**config.mk**
```make
export PLATFORM = asap7
export DESIGN_NAME = pipe_fetch_ctrl
export DESIGN_NICKNAME = d
export VERILOG_FILES = /design/src/rtl/pipe_fetch_ctrl.sv
export SDC_FILE = /design/constraint.sdc
export NUM_CORES = 1
export LEC_CHECK = 0
export ABC_AREA = 1
export BUFFER_PORTS_ARGS = -buffer_cell BUFx2_ASAP7_75t_R
export CORE_MARGIN = 1
export CORE_UTILIZATION = 40
export CORNER = BC
export CTS_CLUSTER_DIAMETER = 50
export DETAILED_ROUTE_END_ITERATION = 7
export HOLD_SLACK_MARGIN = 15.0
export MAX_ROUTING_LAYER = M5
export PLACE_DENSITY_LB_ADDON = 0.2
export SYNTH_ARGS = -nofsm -noshare
export SYNTH_HDL_FRONTEND = slang
export SYNTH_SLANG_ARGS = --single-unit
```
**constraint.sdc**
```tcl
# times in ps, capacitances in fF
create_clock -name clk -period 680 [get_ports clk]
set_input_delay 0 -clock clk [delete_from_list [all_inputs] [get_ports clk]]
set_output_delay 0 -clock clk [all_outputs]
set_load 2 [all_outputs]
```
**src/rtl/pipe_fetch_ctrl.sv**
```systemverilog
// Fetch and pipeline-control unit for the LC-3b pipeline: owns the PC and the fetch handshake,
// and drives per-stage load enables and valid bits for data stalls, load-use bubbles and branch flushes.
module pipe_fetch_ctrl #(
  parameter int               WIDTH     = 16,
  parameter int               NSTAGES   = 5,
  parameter logic [WIDTH-1:0] RESET_PC  = '0,
  parameter int               CNT_WIDTH = 16
) (
  input  logic                 clk,
  input  logic                 reset,
  output logic                 inst_mem_read,
  output logic [WIDTH-1:0]     inst_mem_addr,
  input  logic                 inst_mem_resp,
  input  logic [WIDTH-1:0]     inst_mem_rdata,
  input  logic                 data_req,
  input  logic                 data_mem_resp,
  output logic                 data_mem_go,
  input  logic                 br_taken,
  input  logic [WIDTH-1:0]     br_target,
  input  logic [2:0]           id_src_a,
  input  logic [2:0]           id_src_b,
  input  logic                 id_use_a,
  input  logic                 id_use_b,
  input  logic                 id_is_load,
  input  logic [2:0]           id_dest,
  output logic [WIDTH-1:0]     if_ir,
  output logic [WIDTH-1:0]     if_pc,
  output logic [NSTAGES-2:0]   stage_load,
  output logic [NSTAGES-2:0]   stage_valid,
  output logic [CNT_WIDTH-1:0] stall_count
);

  localparam int NR  = NSTAGES - 1;
  localparam int MEM = NSTAGES - 3;
  localparam int WB  = NSTAGES - 2;

  typedef enum logic [1:0] {
    FETCH    = 2'd0,
    HOLD     = 2'd1,
    REDIRECT = 2'd2
  } fetch_state_t;

  fetch_state_t    state, state_next;
  logic [WIDTH-1:0] pc, pc_next, pc_plus2;
  logic [WIDTH-1:0] hold_ir, hold_ir_next;
  logic [WIDTH-1:0] redir, redir_next;
  logic             fetch_valid;
  logic [NR-1:0]    valid_next;

  logic             mvalid, dstall, flush, luh, adv, hazard_hit;

  // Shadow of the load/dest fields for regs 1..MEM-1; validity comes from stage_valid.
  logic             sh_load [1:MEM-1];
  logic [2:0]       sh_dest [1:MEM-1];

  assign pc_plus2      = pc + WIDTH'(2);
  assign inst_mem_addr = pc;
  assign mvalid        = stage_valid[MEM];
  assign dstall        = mvalid & data_req & ~data_mem_resp;
  assign flush         = mvalid & br_taken & ~dstall;
  assign luh           = ~flush & stage_valid[0] & hazard_hit;
  assign adv           = flush | (~dstall & ~luh);
  assign data_mem_go   = mvalid & data_req;

  always_comb begin
    hazard_hit = 1'b0;
    for (int k = 1; k < MEM; k++) begin
      if (stage_valid[k] && sh_load[k] &&
          ((id_use_a && (id_src_a == sh_dest[k])) || (id_use_b && (id_src_b == sh_dest[k]))))
        hazard_hit = 1'b1;
    end
  end

  always_comb begin
    stage_load = '1;
    if (dstall) begin
      stage_load     = '0;
      stage_load[WB] = 1'b1;
    end else if (luh) begin
      stage_load[0] = 1'b0;
    end
  end

  always_comb begin
    valid_next = stage_valid;
    if (dstall) begin
      valid_next[WB] = 1'b0;
    end else if (flush) begin
      valid_next     = '0;
      valid_next[WB] = 1'b1;
    end else if (luh) begin
      valid_next    = {stage_valid[NR-2:0], stage_valid[0]};
      valid_next[1] = 1'b0;
    end else begin
      valid_next = {stage_valid[NR-2:0], fetch_valid};
    end
  end

  always_comb begin
    state_next    = state;
    pc_next       = pc;
    hold_ir_next  = hold_ir;
    redir_next    = redir;
    fetch_valid   = 1'b0;
    inst_mem_read = ~reset;
    if_ir         = inst_mem_rdata;
    if_pc         = pc_plus2;
    case (state)
      FETCH: begin
        if (inst_mem_resp) begin
          if (flush) begin
            pc_next = br_target;
          end else if (adv) begin
            fetch_valid = 1'b1;
            pc_next     = pc_plus2;
          end else begin
            hold_ir_next = inst_mem_rdata;
            pc_next      = pc_plus2;
            state_next   = HOLD;
          end
        end else if (flush) begin
          redir_next = br_target;
          state_next = REDIRECT;
        end
      end
      HOLD: begin
        inst_mem_read = 1'b0;
        if_ir         = hold_ir;
        if_pc         = pc;
        if (flush) begin
          pc_next    = br_target;
          state_next = FETCH;
        end else if (adv) begin
          fetch_valid = 1'b1;
          state_next  = FETCH;
        end
      end
      REDIRECT: begin
        // The outstanding fetch must complete before the address may move.
        if (inst_mem_resp) begin
          pc_next    = flush ? br_target : redir;
          state_next = FETCH;
        end else if (flush) begin
          redir_next = br_target;
        end
      end
      default: state_next = FETCH;
    endcase
  end

  always_ff @(posedge clk or posedge reset) begin
    if (reset) begin
      state       <= FETCH;
      pc          <= RESET_PC;
      hold_ir     <= '0;
      redir       <= RESET_PC;
      stage_valid <= '0;
    end else begin
      state       <= state_next;
      pc          <= pc_next;
      hold_ir     <= hold_ir_next;
      redir       <= redir_next;
      stage_valid <= valid_next;
    end
  end

  always_ff @(posedge clk or posedge reset) begin
    if (reset) begin
      for (int k = 1; k < MEM; k++) begin
        sh_load[k] <= 1'b0;
        sh_dest[k] <= '0;
      end
    end else begin
      if (stage_load[1]) begin
        sh_load[1] <= stage_valid[0] & id_is_load & ~luh & ~flush;
        sh_dest[1] <= id_dest;
      end
      for (int k = 2; k < MEM; k++) begin
        if (stage_load[k]) begin
          sh_load[k] <= sh_load[k-1];
          sh_dest[k] <= sh_dest[k-1];
        end
      end
    end
  end

  always_ff @(posedge clk or posedge reset) begin
    if (reset)
      stall_count <= '0;
    else if ((dstall | luh) && !(&stall_count))
      stall_count <= stall_count + CNT_WIDTH'(1);
  end

endmodule

```
==> impl_metrics.yaml, run 1 <==
outcome:
  status: "completed"
drt:
  drt-total-wl_um: 1852
  vias: 6600
  wire_per_inst_um: 1.713
  drt_iter0_drc: 182
  ant_nets: 0
  drc: 0
  dr.pass1.iters: 2
  vias_per_cell: 6.105
placed_design:
  port_buffers: 122
  placed_cell_area_um2: 90.99
  place_ws_ps: 315.5
  dp_cells: 882
  gp_congestion: 0.6183
  hpwlAfterDp_um: 1271
synthesis:
  syn_inst: 615
  netlist.area_leader.share_pct: 35.85
  synth_warnings: 1
  synthArstFlopShare_pct: 100.0
  ys_top_cells_by_count: "NOR2x1 (105), AO21x1 (82), INVx1 (81), DFFASRHQNx1 (74), OAI21x1 (57)"
  synth_area_leaders: "DFFASRHQNx1 (36%), NOR2x1 (12%), AO21x1 (9.2%)"
  netlist_area_um2: 78.25
  ys_ff_latch: 74
  synth_area_leader_cell: "DFFASRHQNx1"
  yosysSeqAreaShare_pct: 35.85
  syn_avg_cell_area_um2: 0.1272
  synth_top_flop_cell: "DFFASRHQNx1"
  synthDistinctLibCells: 32
  yosysMostFrequentCell: "NOR2x1"
layout:
  final_cells: 1081
  filler_cell_count: 1072
  nNetsFinal: 1024
  multi_input_area_um2: 43.84
  num_antenna_cells: 0
  area_growth_pct: 35.77
  post-route-util_pct: 55.38
  final_cell_area_um2: 106.2
  drive_above_1_share_pct: 40.45
  seq_area_um2: 28.05
hold_path:
  hold_path_class: "in2async"
floorplanning:
  coreArea_um2: 191.8
  rows: 51
  fp.dieH_um: 15.99
  die_w_um: 15.99
  start_util_pct: 40.79
  ioPinCount: 124
  die-area_um2: 255.6
power:
  sw_frac_of_total_pct: 42.16
  p_int_mw: 0.6619
  power.switching_mw: 0.4824
  clockPowerShare_pct: 11.0
  ir_drop_uv: 2348
  power_frac_comb_pct: 59.8
  power_frac_seq_pct: 29.3
  powerDensity_nw_per_um2: 10770
  power_leakage_nw: 54.30
  totalPowerFinal_mw: 1.144
global_routing:
  grt_usage_pct: 11.63
  grt_pass1_vias: 6399
  grt_overflow_total: 0
  grt_max_degree: 75
  grt_pass1_wl_um: 3043
worst_setup_path:
  path_class: "reg2out"
  start_kind: "flop"
  cp-end-kind: "primary output"
  worstPathMaxFanout: 55
  worstPathRequired_ps: 680
  arrival_ps: 393
timing:
  fin_tns_setup_ps: 0
  worst_pin_slew_ps: 245.4
  max_clock_freq_mhz: 2545
  grt_setup_unrepaired: "false"
  final.period_utilization_pct: 57.79
  hold_ws_ps: 13.50
  setup_ws_ps: 287.0
  setup_violations: 0
  maxSlewViolCount: 0
  timing.slew.headroom_pct: 23.33
  finalHoldViolCount: 0
  finalClockSkew_ps: 3.401
  post-route-min-period_ps: 393.0
clock_tree:
  clockBufferDepth: 2
  insertion_delay_ps: 49
  cts_max_level: 3
  path_clk_slew_ps: 19
  cts_tree: "built"
  numCtsBuffers: 9
  cts_sinks: 74
  cts_resized: 0
  cts_setup_buffers: 0
  root_buffer: "BUFx4"
run:
  max-cap-violations: 0
## repair_timing
| item | CTS | global route |
|---|---|---|
| hold endpoints to repair | 57 | 3 |
| hold buffers | 180 | 3 |
| endpoints found under the setup margin | 0 | 0 |
## layout by cell type, fill, tap and decap left out, types with 15 or more instances in the layout
cell type / instances
BUFx2: 306
NOR2x1: 105
AO21x1: 82
INVx1: 79
TIEHIx1: 75
DFFASRHQNx1: 74
OAI21x1: 57
NAND2x1: 48
XOR2x2: 27
AOI21x1: 26
AND2x2: 16
OA21x2: 15
## critical path, stage by stage, from the launching register on
cell         delay (ps)
DFFASRHQNx1          61
INVx1                22
NOR2x1               66
INVx2               119
NOR2x1               20
AO21x1               19
BUFx2                16
## power by group through the flow
stage / clock network, mW / registers [mW] / logic, mW
final: 0.125 / 0.335 / 0.684
after global routing: 0.132 / 0.339 / 0.717
after CTS: 0.127 / 0.335 / 0.684
after detailed placement: 0 / 0.339 / 0.630
after global placement: 0 / 0.337 / 0.625
after floorplan: 0 / 0.330 / 0.512
## registers in the layout (all words and copies together), names as in the netlist
signal,count
sh_load,1
hold_ir,16
stage_valid,4
inst_mem_addr,16
redir,16
state,2
stall_count,16
sh_dest,3
## final timing paths
kind	startpoint	endpoint	slack, ps	depth (start not counted)
worst max-delay path	state[1]	if_ir[13]	287	6
min in group clk	inst_mem_resp	state[1]	18	6
worst min-delay path	reset	hold_ir[9]	14	2
worst max register to register	stage_valid[2]	stall_count[6]	299	12
max in group asynchronous	reset	sh_dest[1]	622	2
worst min register to register	stall_count[14]	stall_count[14]	47	1
## routing by layer
layer  share of wire [%]  global-route usage, %  wire length (µm)
M4                   7.6                  2.117               141
M5                   4.2                  3.155                77
M3                    48                  17.94               892
M7                     0                      -                 0
M2                    40                  20.43               740
M6                     0                      -                 0
## cell type report
class | instances | area share (%)
Multi-Input combinational cell | 423 | 41.27
Tap cell | 102 | 2.800
Clock buffer | 13 | 1.592
Inverter | 86 | 3.719
Sequential cell | 74 | 26.40
Tie cell | 75 | 3.088
Timing Repair Buffer | 305 | 20.93
Clock inverter | 3 | 0.2058
## cell families (layout without fill, tap and decap cells)
logic type / Yosys count / after routing / synth area share, %
and+or+nand+nor: 211 / 211 / 26.12
AOI/OAI and AO/OA: 184 / 184 / 24.15
buffers and inverters: 117 / 407 / 8.068
DFF: 74 / 74 / 35.85
xor gates and xnor gates: 28 / 28 / 5.757
other: 1 / 75 / 0.05590
No activity file was read; power rests on OpenSTA's default activity.
==> inputs of run 2 (changes only) <==
- ABC_AREA: 1 -> 0
- clock period: 680 -> 350 ps (I/O delays scaled with it)
==> impl_metrics.yaml, run 2 <==
timing:
  worst_pin_slew_ps: 109.8
  grt_setup_unrepaired: "false"
  timing.slew.headroom_pct: 65.70
  hold_ws_ps: 17.83
  setup_ws_ps: 58.02
  max_clock_freq_mhz: 3425
  final.period_utilization_pct: 83.42
  finalClockSkew_ps: 2.711
  finalHoldViolCount: 0
  fin_tns_setup_ps: 0
  post-route-min-period_ps: 292.0
  setup_violations: 0
  maxSlewViolCount: 0
power:
  power.switching_mw: 0.7115
  sw_frac_of_total_pct: 37.78
  p_int_mw: 1.172
  powerDensity_nw_per_um2: 19190
  power_frac_comb_pct: 54.5
  clockPowerShare_pct: 11.4
  totalPowerFinal_mw: 1.883
  power_leakage_nw: 51.06
  ir_drop_uv: 3983
  power_frac_seq_pct: 34.1
drt:
  drt_iter0_drc: 160
  vias_per_cell: 6.241
  drc: 0
  drt-total-wl_um: 1716
  wl_m4_um: 154
  m2_length_um: 644
  ant_nets: 0
  wire_per_inst_um: 1.744
  vias: 6141
  dr_wl_m3_um: 847
  dr.pass1.iters: 4
layout:
  final_cell_mix: "BUFx2 (318), TIEHIx1 (75), DFFASRHQNx1 (74)"
  post-route-util_pct: 57.70
  final_cell_area_um2: 98.12
  area_growth_pct: 41.57
  drive_above_1_share_pct: 48.54
  filler_cell_count: 923
  layout.cells.most_common: "BUFx2"
  final_cells: 984
  num_antenna_cells: 0
  nNetsFinal: 933
placed_design:
  gp_congestion: 0.6000
  port_buffers: 122
  dp_cells: 773
  hpwlAfterDp_um: 1154
  place_ws_ps: 96.99
  placed_cell_area_um2: 82.26
global_routing:
  grt_max_degree: 49
  grt_pass1_wl_um: 2751
  grt_overflow_total: 0
  grt_pass1_vias: 5791
  grt_usage_pct: 11.90
clock_tree:
  cts_max_level: 3
  clockBufferDepth: 2
  cts_setup_buffers: 0
  insertion_delay_ps: 47
  cts_resized: 0
  cts.hold.buffers_added: 159
  cts_sinks: 74
  path_clk_slew_ps: 18
  numCtsBuffers: 9
  root_buffer: "BUFx4"
  cts_tree: "built"
synthesis:
  synth_comb_area_leader: "simple AND/OR/NAND/NOR gates"
  synthDistinctLibCells: 34
  synth_area_leaders: "DFFASRHQNx1 (40%), AO21x1 (8.1%), NOR2x1 (6.6%)"
  ys_top_cells_by_count: "DFFASRHQNx1 (74), AO21x1 (64), NOR2x1 (52), INVx1 (47), NAND2x1 (45)"
  netlist_area_um2: 69.31
  synth_warnings: 1
  synthArstFlopShare_pct: 100.0
  ys_ff_latch: 74
  netlist.area_leader.share_pct: 40.47
  synth-simple-area-share_pct: 23.03
  synth_compound_area_share_pct: 21.96
  syn_avg_cell_area_um2: 0.1359
  synthAdderAreaFrac_pct: 0
  synth_area_leader_cell: "DFFASRHQNx1"
  yosysSeqAreaShare_pct: 40.47
  synth_top_flop_cell: "DFFASRHQNx1"
  synth-xor-area-share_pct: 7.488
  syn_inst: 510
  yosysMostFrequentCell: "DFFASRHQNx1"
worst_setup_path:
  start_kind: "flop"
  r2r-end: "hold_ir[9]"
  path_cells: "OR5x1 > OR3x1 > OR4x1 > XNOR2x1 > AO21x1 > BUFx2"
  crit_buf_inv: 1
  cp-end-kind: "primary output"
  cpLargestDelayFamily: "simple AND/OR/NAND/NOR gates"
  ff2ff_path_depth: 8
  cp_slowest_cell: "DFFASRHQNx1"
  crit_start: "inst_mem_addr[5]"
  path_class: "reg2out"
  ff2ff_setup_slack_ps: 78
  worstPathRequired_ps: 350
  timing.rr.start: "sh_dest[2]"
  max_stage_delay_ps: 60
  arrival_ps: 292
  worstPathMaxFanout: 7
hold_path:
  min_to: "redir[14]"
  hold_path_class: "in2reg"
  worstHoldPathCells: 6
  min_from: "br_target[14]"
floorplanning:
  die_w_um: 15.16
  fp.dieH_um: 15.16
  rows: 48
  die-area_um2: 229.9
  start_util_pct: 40.76
  ioPinCount: 124
  coreArea_um2: 170.1
outcome:
  status: "completed"
run:
  max-cap-violations: 0
[run 2: cell count changes in the layout (fill, tap and decap cells not counted), sizes merged, moves of 12 or more]
cell / delta
OR3: +16
AO21: -18
XOR2: -21
OA21: +13
AO32: +13
OR2: +12
BUF: +18
XNOR2: +25
NOR2: -53
AOI21: -23
OAI21: -40
INV: -37
[run 2: worst min-delay path, cell delays in order]
cell	delay, ps
BUFx2	11
BUFx2	12
BUFx2	12
BUFx2	15
AO21x1	15
BUFx2	13
[run 2: cell families (layout without fill, tap and decap cells)]
| family | Yosys count | in the layout |
|---|---|---|
| other | 1 | 75 |
| DFF | 74 | 74 |
| buffers and inverters | 84 | 388 |
| AOI/OAI and AO/OA | 145 | 145 |
| and+or+nand+nor | 174 | 174 |
| xor gates and xnor gates | 32 | 32 |
[run 2: worst max path at each step]
stage / to / slack, ps / cells past startpoint
2_1_floorplan: stall_count[11] / 121 / 6
3_3_place_gp: hold_ir[10] / 101 / 7
3_5_place_dp: hold_ir[9] / 97 / 7
4_1_cts: if_pc[15] / 57 / 6
5_1_grt: if_pc[15] / 46 / 6
6_report: if_pc[15] / 58 / 6
[run 2: final cells by class]
class                      count  area, µm²  area share, %
tie                           75      3.281          3.343
clock inverter                 4     0.3062         0.3120
multi-input combinational    351      36.38          37.07
clock buffer                  12      1.341          1.367
timing repair buffer         324      23.84          24.29
sequential                    74      28.05          28.59
inverter                      48      2.129          2.169
tap                           96      2.799          2.853
[run 2: power groups by stage]
stage | Clock [mW] | Combinational, mW | Sequential (mW)
floorplan | 0 | 0.737 | 0.612
global placement | 0 | 0.879 | 0.645
detailed placement | 0 | 0.890 | 0.648
CTS | 0.218 | 1.02 | 0.640
global route | 0.229 | 1.07 | 0.651
finish | 0.215 | 1.03 | 0.641
[run 2: layer usage]
metal / track usage (%) / vias up / part of all wire, %
M2: 21.20 / 3322 / 38
M6: - / 0 / 0
M4: 2.329 / 75 / 9.0
M5: 3.519 / 0 / 4.1
M3: 17.77 / 356 / 49
M7: - / - / 0
M1: - / 2388 / -
==> inputs of run 3 (changes only) <==
- clock period: 350 -> 300 ps (I/O delays scaled with it)
==> impl_metrics.yaml, run 3 (synthesis gave the netlist of run 2 again) <==
timing:
  worst_pin_slew_ps: 130.6
  finalHoldViolCount: 0
  max_clock_freq_mhz: 3489
  grt_setup_unrepaired: "false"
  setup_violations: 0
  setup_ws_ps: 13.35
  maxSlewViolCount: 0
  final.period_utilization_pct: 95.55
  finalClockSkew_ps: 2.798
  post-route-min-period_ps: 286.6
  timing.slew.headroom_pct: 59.20
  fin_tns_setup_ps: 0
  hold_ws_ps: 17.18
hold_path:
  hold_path_class: "in2reg"
  min_to: "redir[4]"
  min_from: "br_target[4]"
  worstHoldPathCells: 6
layout:
  drive_above_1_share_pct: 49.11
  num_antenna_cells: 0
  nNetsFinal: 942
  area_growth_pct: 42.70
  layout.cells.most_common: "BUFx2"
  final_cell_mix: "BUFx2 (324), TIEHIx1 (75), DFFASRHQNx1 (74)"
  post-route-util_pct: 58.16
  final_cells: 992
  final_cell_area_um2: 98.91
global_routing:
  grt_overflow_total: 0
  grt_max_degree: 39
  grt_pass1_wl_um: 2710
  grt_usage_pct: 11.76
  grt_pass1_vias: 5750
floorplanning:
  ioPinCount: 124
  die-area_um2: 229.9
  fp.dieH_um: 15.16
  coreArea_um2: 170.1
  die_w_um: 15.16
  rows: 48
  start_util_pct: 40.76
power:
  totalPowerFinal_mw: 2.204
  clockPowerShare_pct: 11.4
  power_leakage_nw: 51.87
  sw_frac_of_total_pct: 37.97
  ir_drop_uv: 4810
  p_int_mw: 1.367
  powerDensity_nw_per_um2: 22280
  power_frac_seq_pct: 33.9
  power.switching_mw: 0.8368
  power_frac_comb_pct: 54.7
drt:
  drc: 0
  drt_iter0_drc: 149
  vias: 6171
  wire_per_inst_um: 1.757
  dr.pass1.iters: 4
  vias_per_cell: 6.221
  drt-total-wl_um: 1743
  wl_m4_um: 140
  ant_nets: 0
  m2_length_um: 662
  dr_wl_m3_um: 861
clock_tree:
  clockBufferDepth: 2
  numCtsBuffers: 9
  insertion_delay_ps: 48
  root_buffer: "BUFx4"
  cts_setup_buffers: 0
  cts_sinks: 74
  path_clk_slew_ps: 19
  cts_tree: "built"
  cts_max_level: 3
worst_setup_path:
  r2r-end: "inst_mem_addr[9]"
  timing.rr.start: "stage_valid[2]"
  ff2ff_path_depth: 8
  ff2ff_setup_slack_ps: 43
  cp-end-kind: "primary output"
  path_cells: "OR5x2 > OR3x1 > OR4x1 > XNOR2x1 > AO21x1 > BUFx2"
  start_kind: "flop"
  max_stage_delay_ps: 63
  path_class: "reg2out"
  cp_slowest_cell: "DFFASRHQNx1"
  worstPathRequired_ps: 300
  arrival_ps: 287
  worstPathMaxFanout: 8
placed_design:
  hpwlAfterDp_um: 1133
  gp_congestion: 0.6042
  dp_cells: 775
  port_buffers: 122
  place_ws_ps: 60.25
  placed_cell_area_um2: 82.55
outcome:
  status: "completed"
run:
  max-cap-violations: 0
## run 3: worst max-delay path by stage
stage,start,endpoint,slack [ps],cells after the start
6_report,inst_mem_addr[1],if_pc[15],13,6
5_1_grt,inst_mem_addr[1],if_pc[15],2,6
4_1_cts,inst_mem_addr[1],if_pc[15],9,6
3_5_place_dp,stall_count[0],stall_count[11],60,6
3_3_place_gp,stall_count[0],stall_count[11],65,6
2_1_floorplan,stall_count[0],stall_count[11],71,6
## run 3: final cells by class
cell class	instances	area, µm²
Sequential cell	74	28.05
Inverter	48	2.129
Tie cell	75	3.281
Multi-Input combinational cell	351	36.39
Clock inverter	5	0.4666
Fill cell	924	71.15
Tap cell	96	2.799
Clock buffer	10	1.152
Timing Repair Buffer	333	24.64
## run 3: metal layers
layer,vias to the layer above,part of all wire [%],track usage [%]
M7,-,0,-
M6,0,0,-
M5,0,4.5,3.339
M4,78,8.0,2.036
M3,374,49,18.27
M2,3310,38,20.45
M1,2409,-,-
## run 3: worst max-delay path: cells and delay by family, from the launching register on
kind | cells | cell delay [ps]
DFF | 1 | 63
AOI/OAI and AO/OA | 1 | 16
and+or+nand+nor | 3 | 122
xor gates and xnor gates | 1 | 21
buffers and inverters | 1 | 16
## run 3: what timing repair did
action / in CTS / in global routing
hold buffers: 160 / 42
resized for setup: 0 / 1
endpoints found under the setup margin: 0 / 1
hold endpoints to repair: 95 / 22
## run 3: power by group through the flow
stage,Combinational (mW),Sequential [mW],Clock [mW]
4_1_cts,1.19,0.746,0.258
6_report,1.21,0.747,0.252
3_3_place_gp,1.03,0.751,0
2_1_floorplan,0.860,0.714,0
3_5_place_dp,1.04,0.756,0
5_1_grt,1.26,0.759,0.268
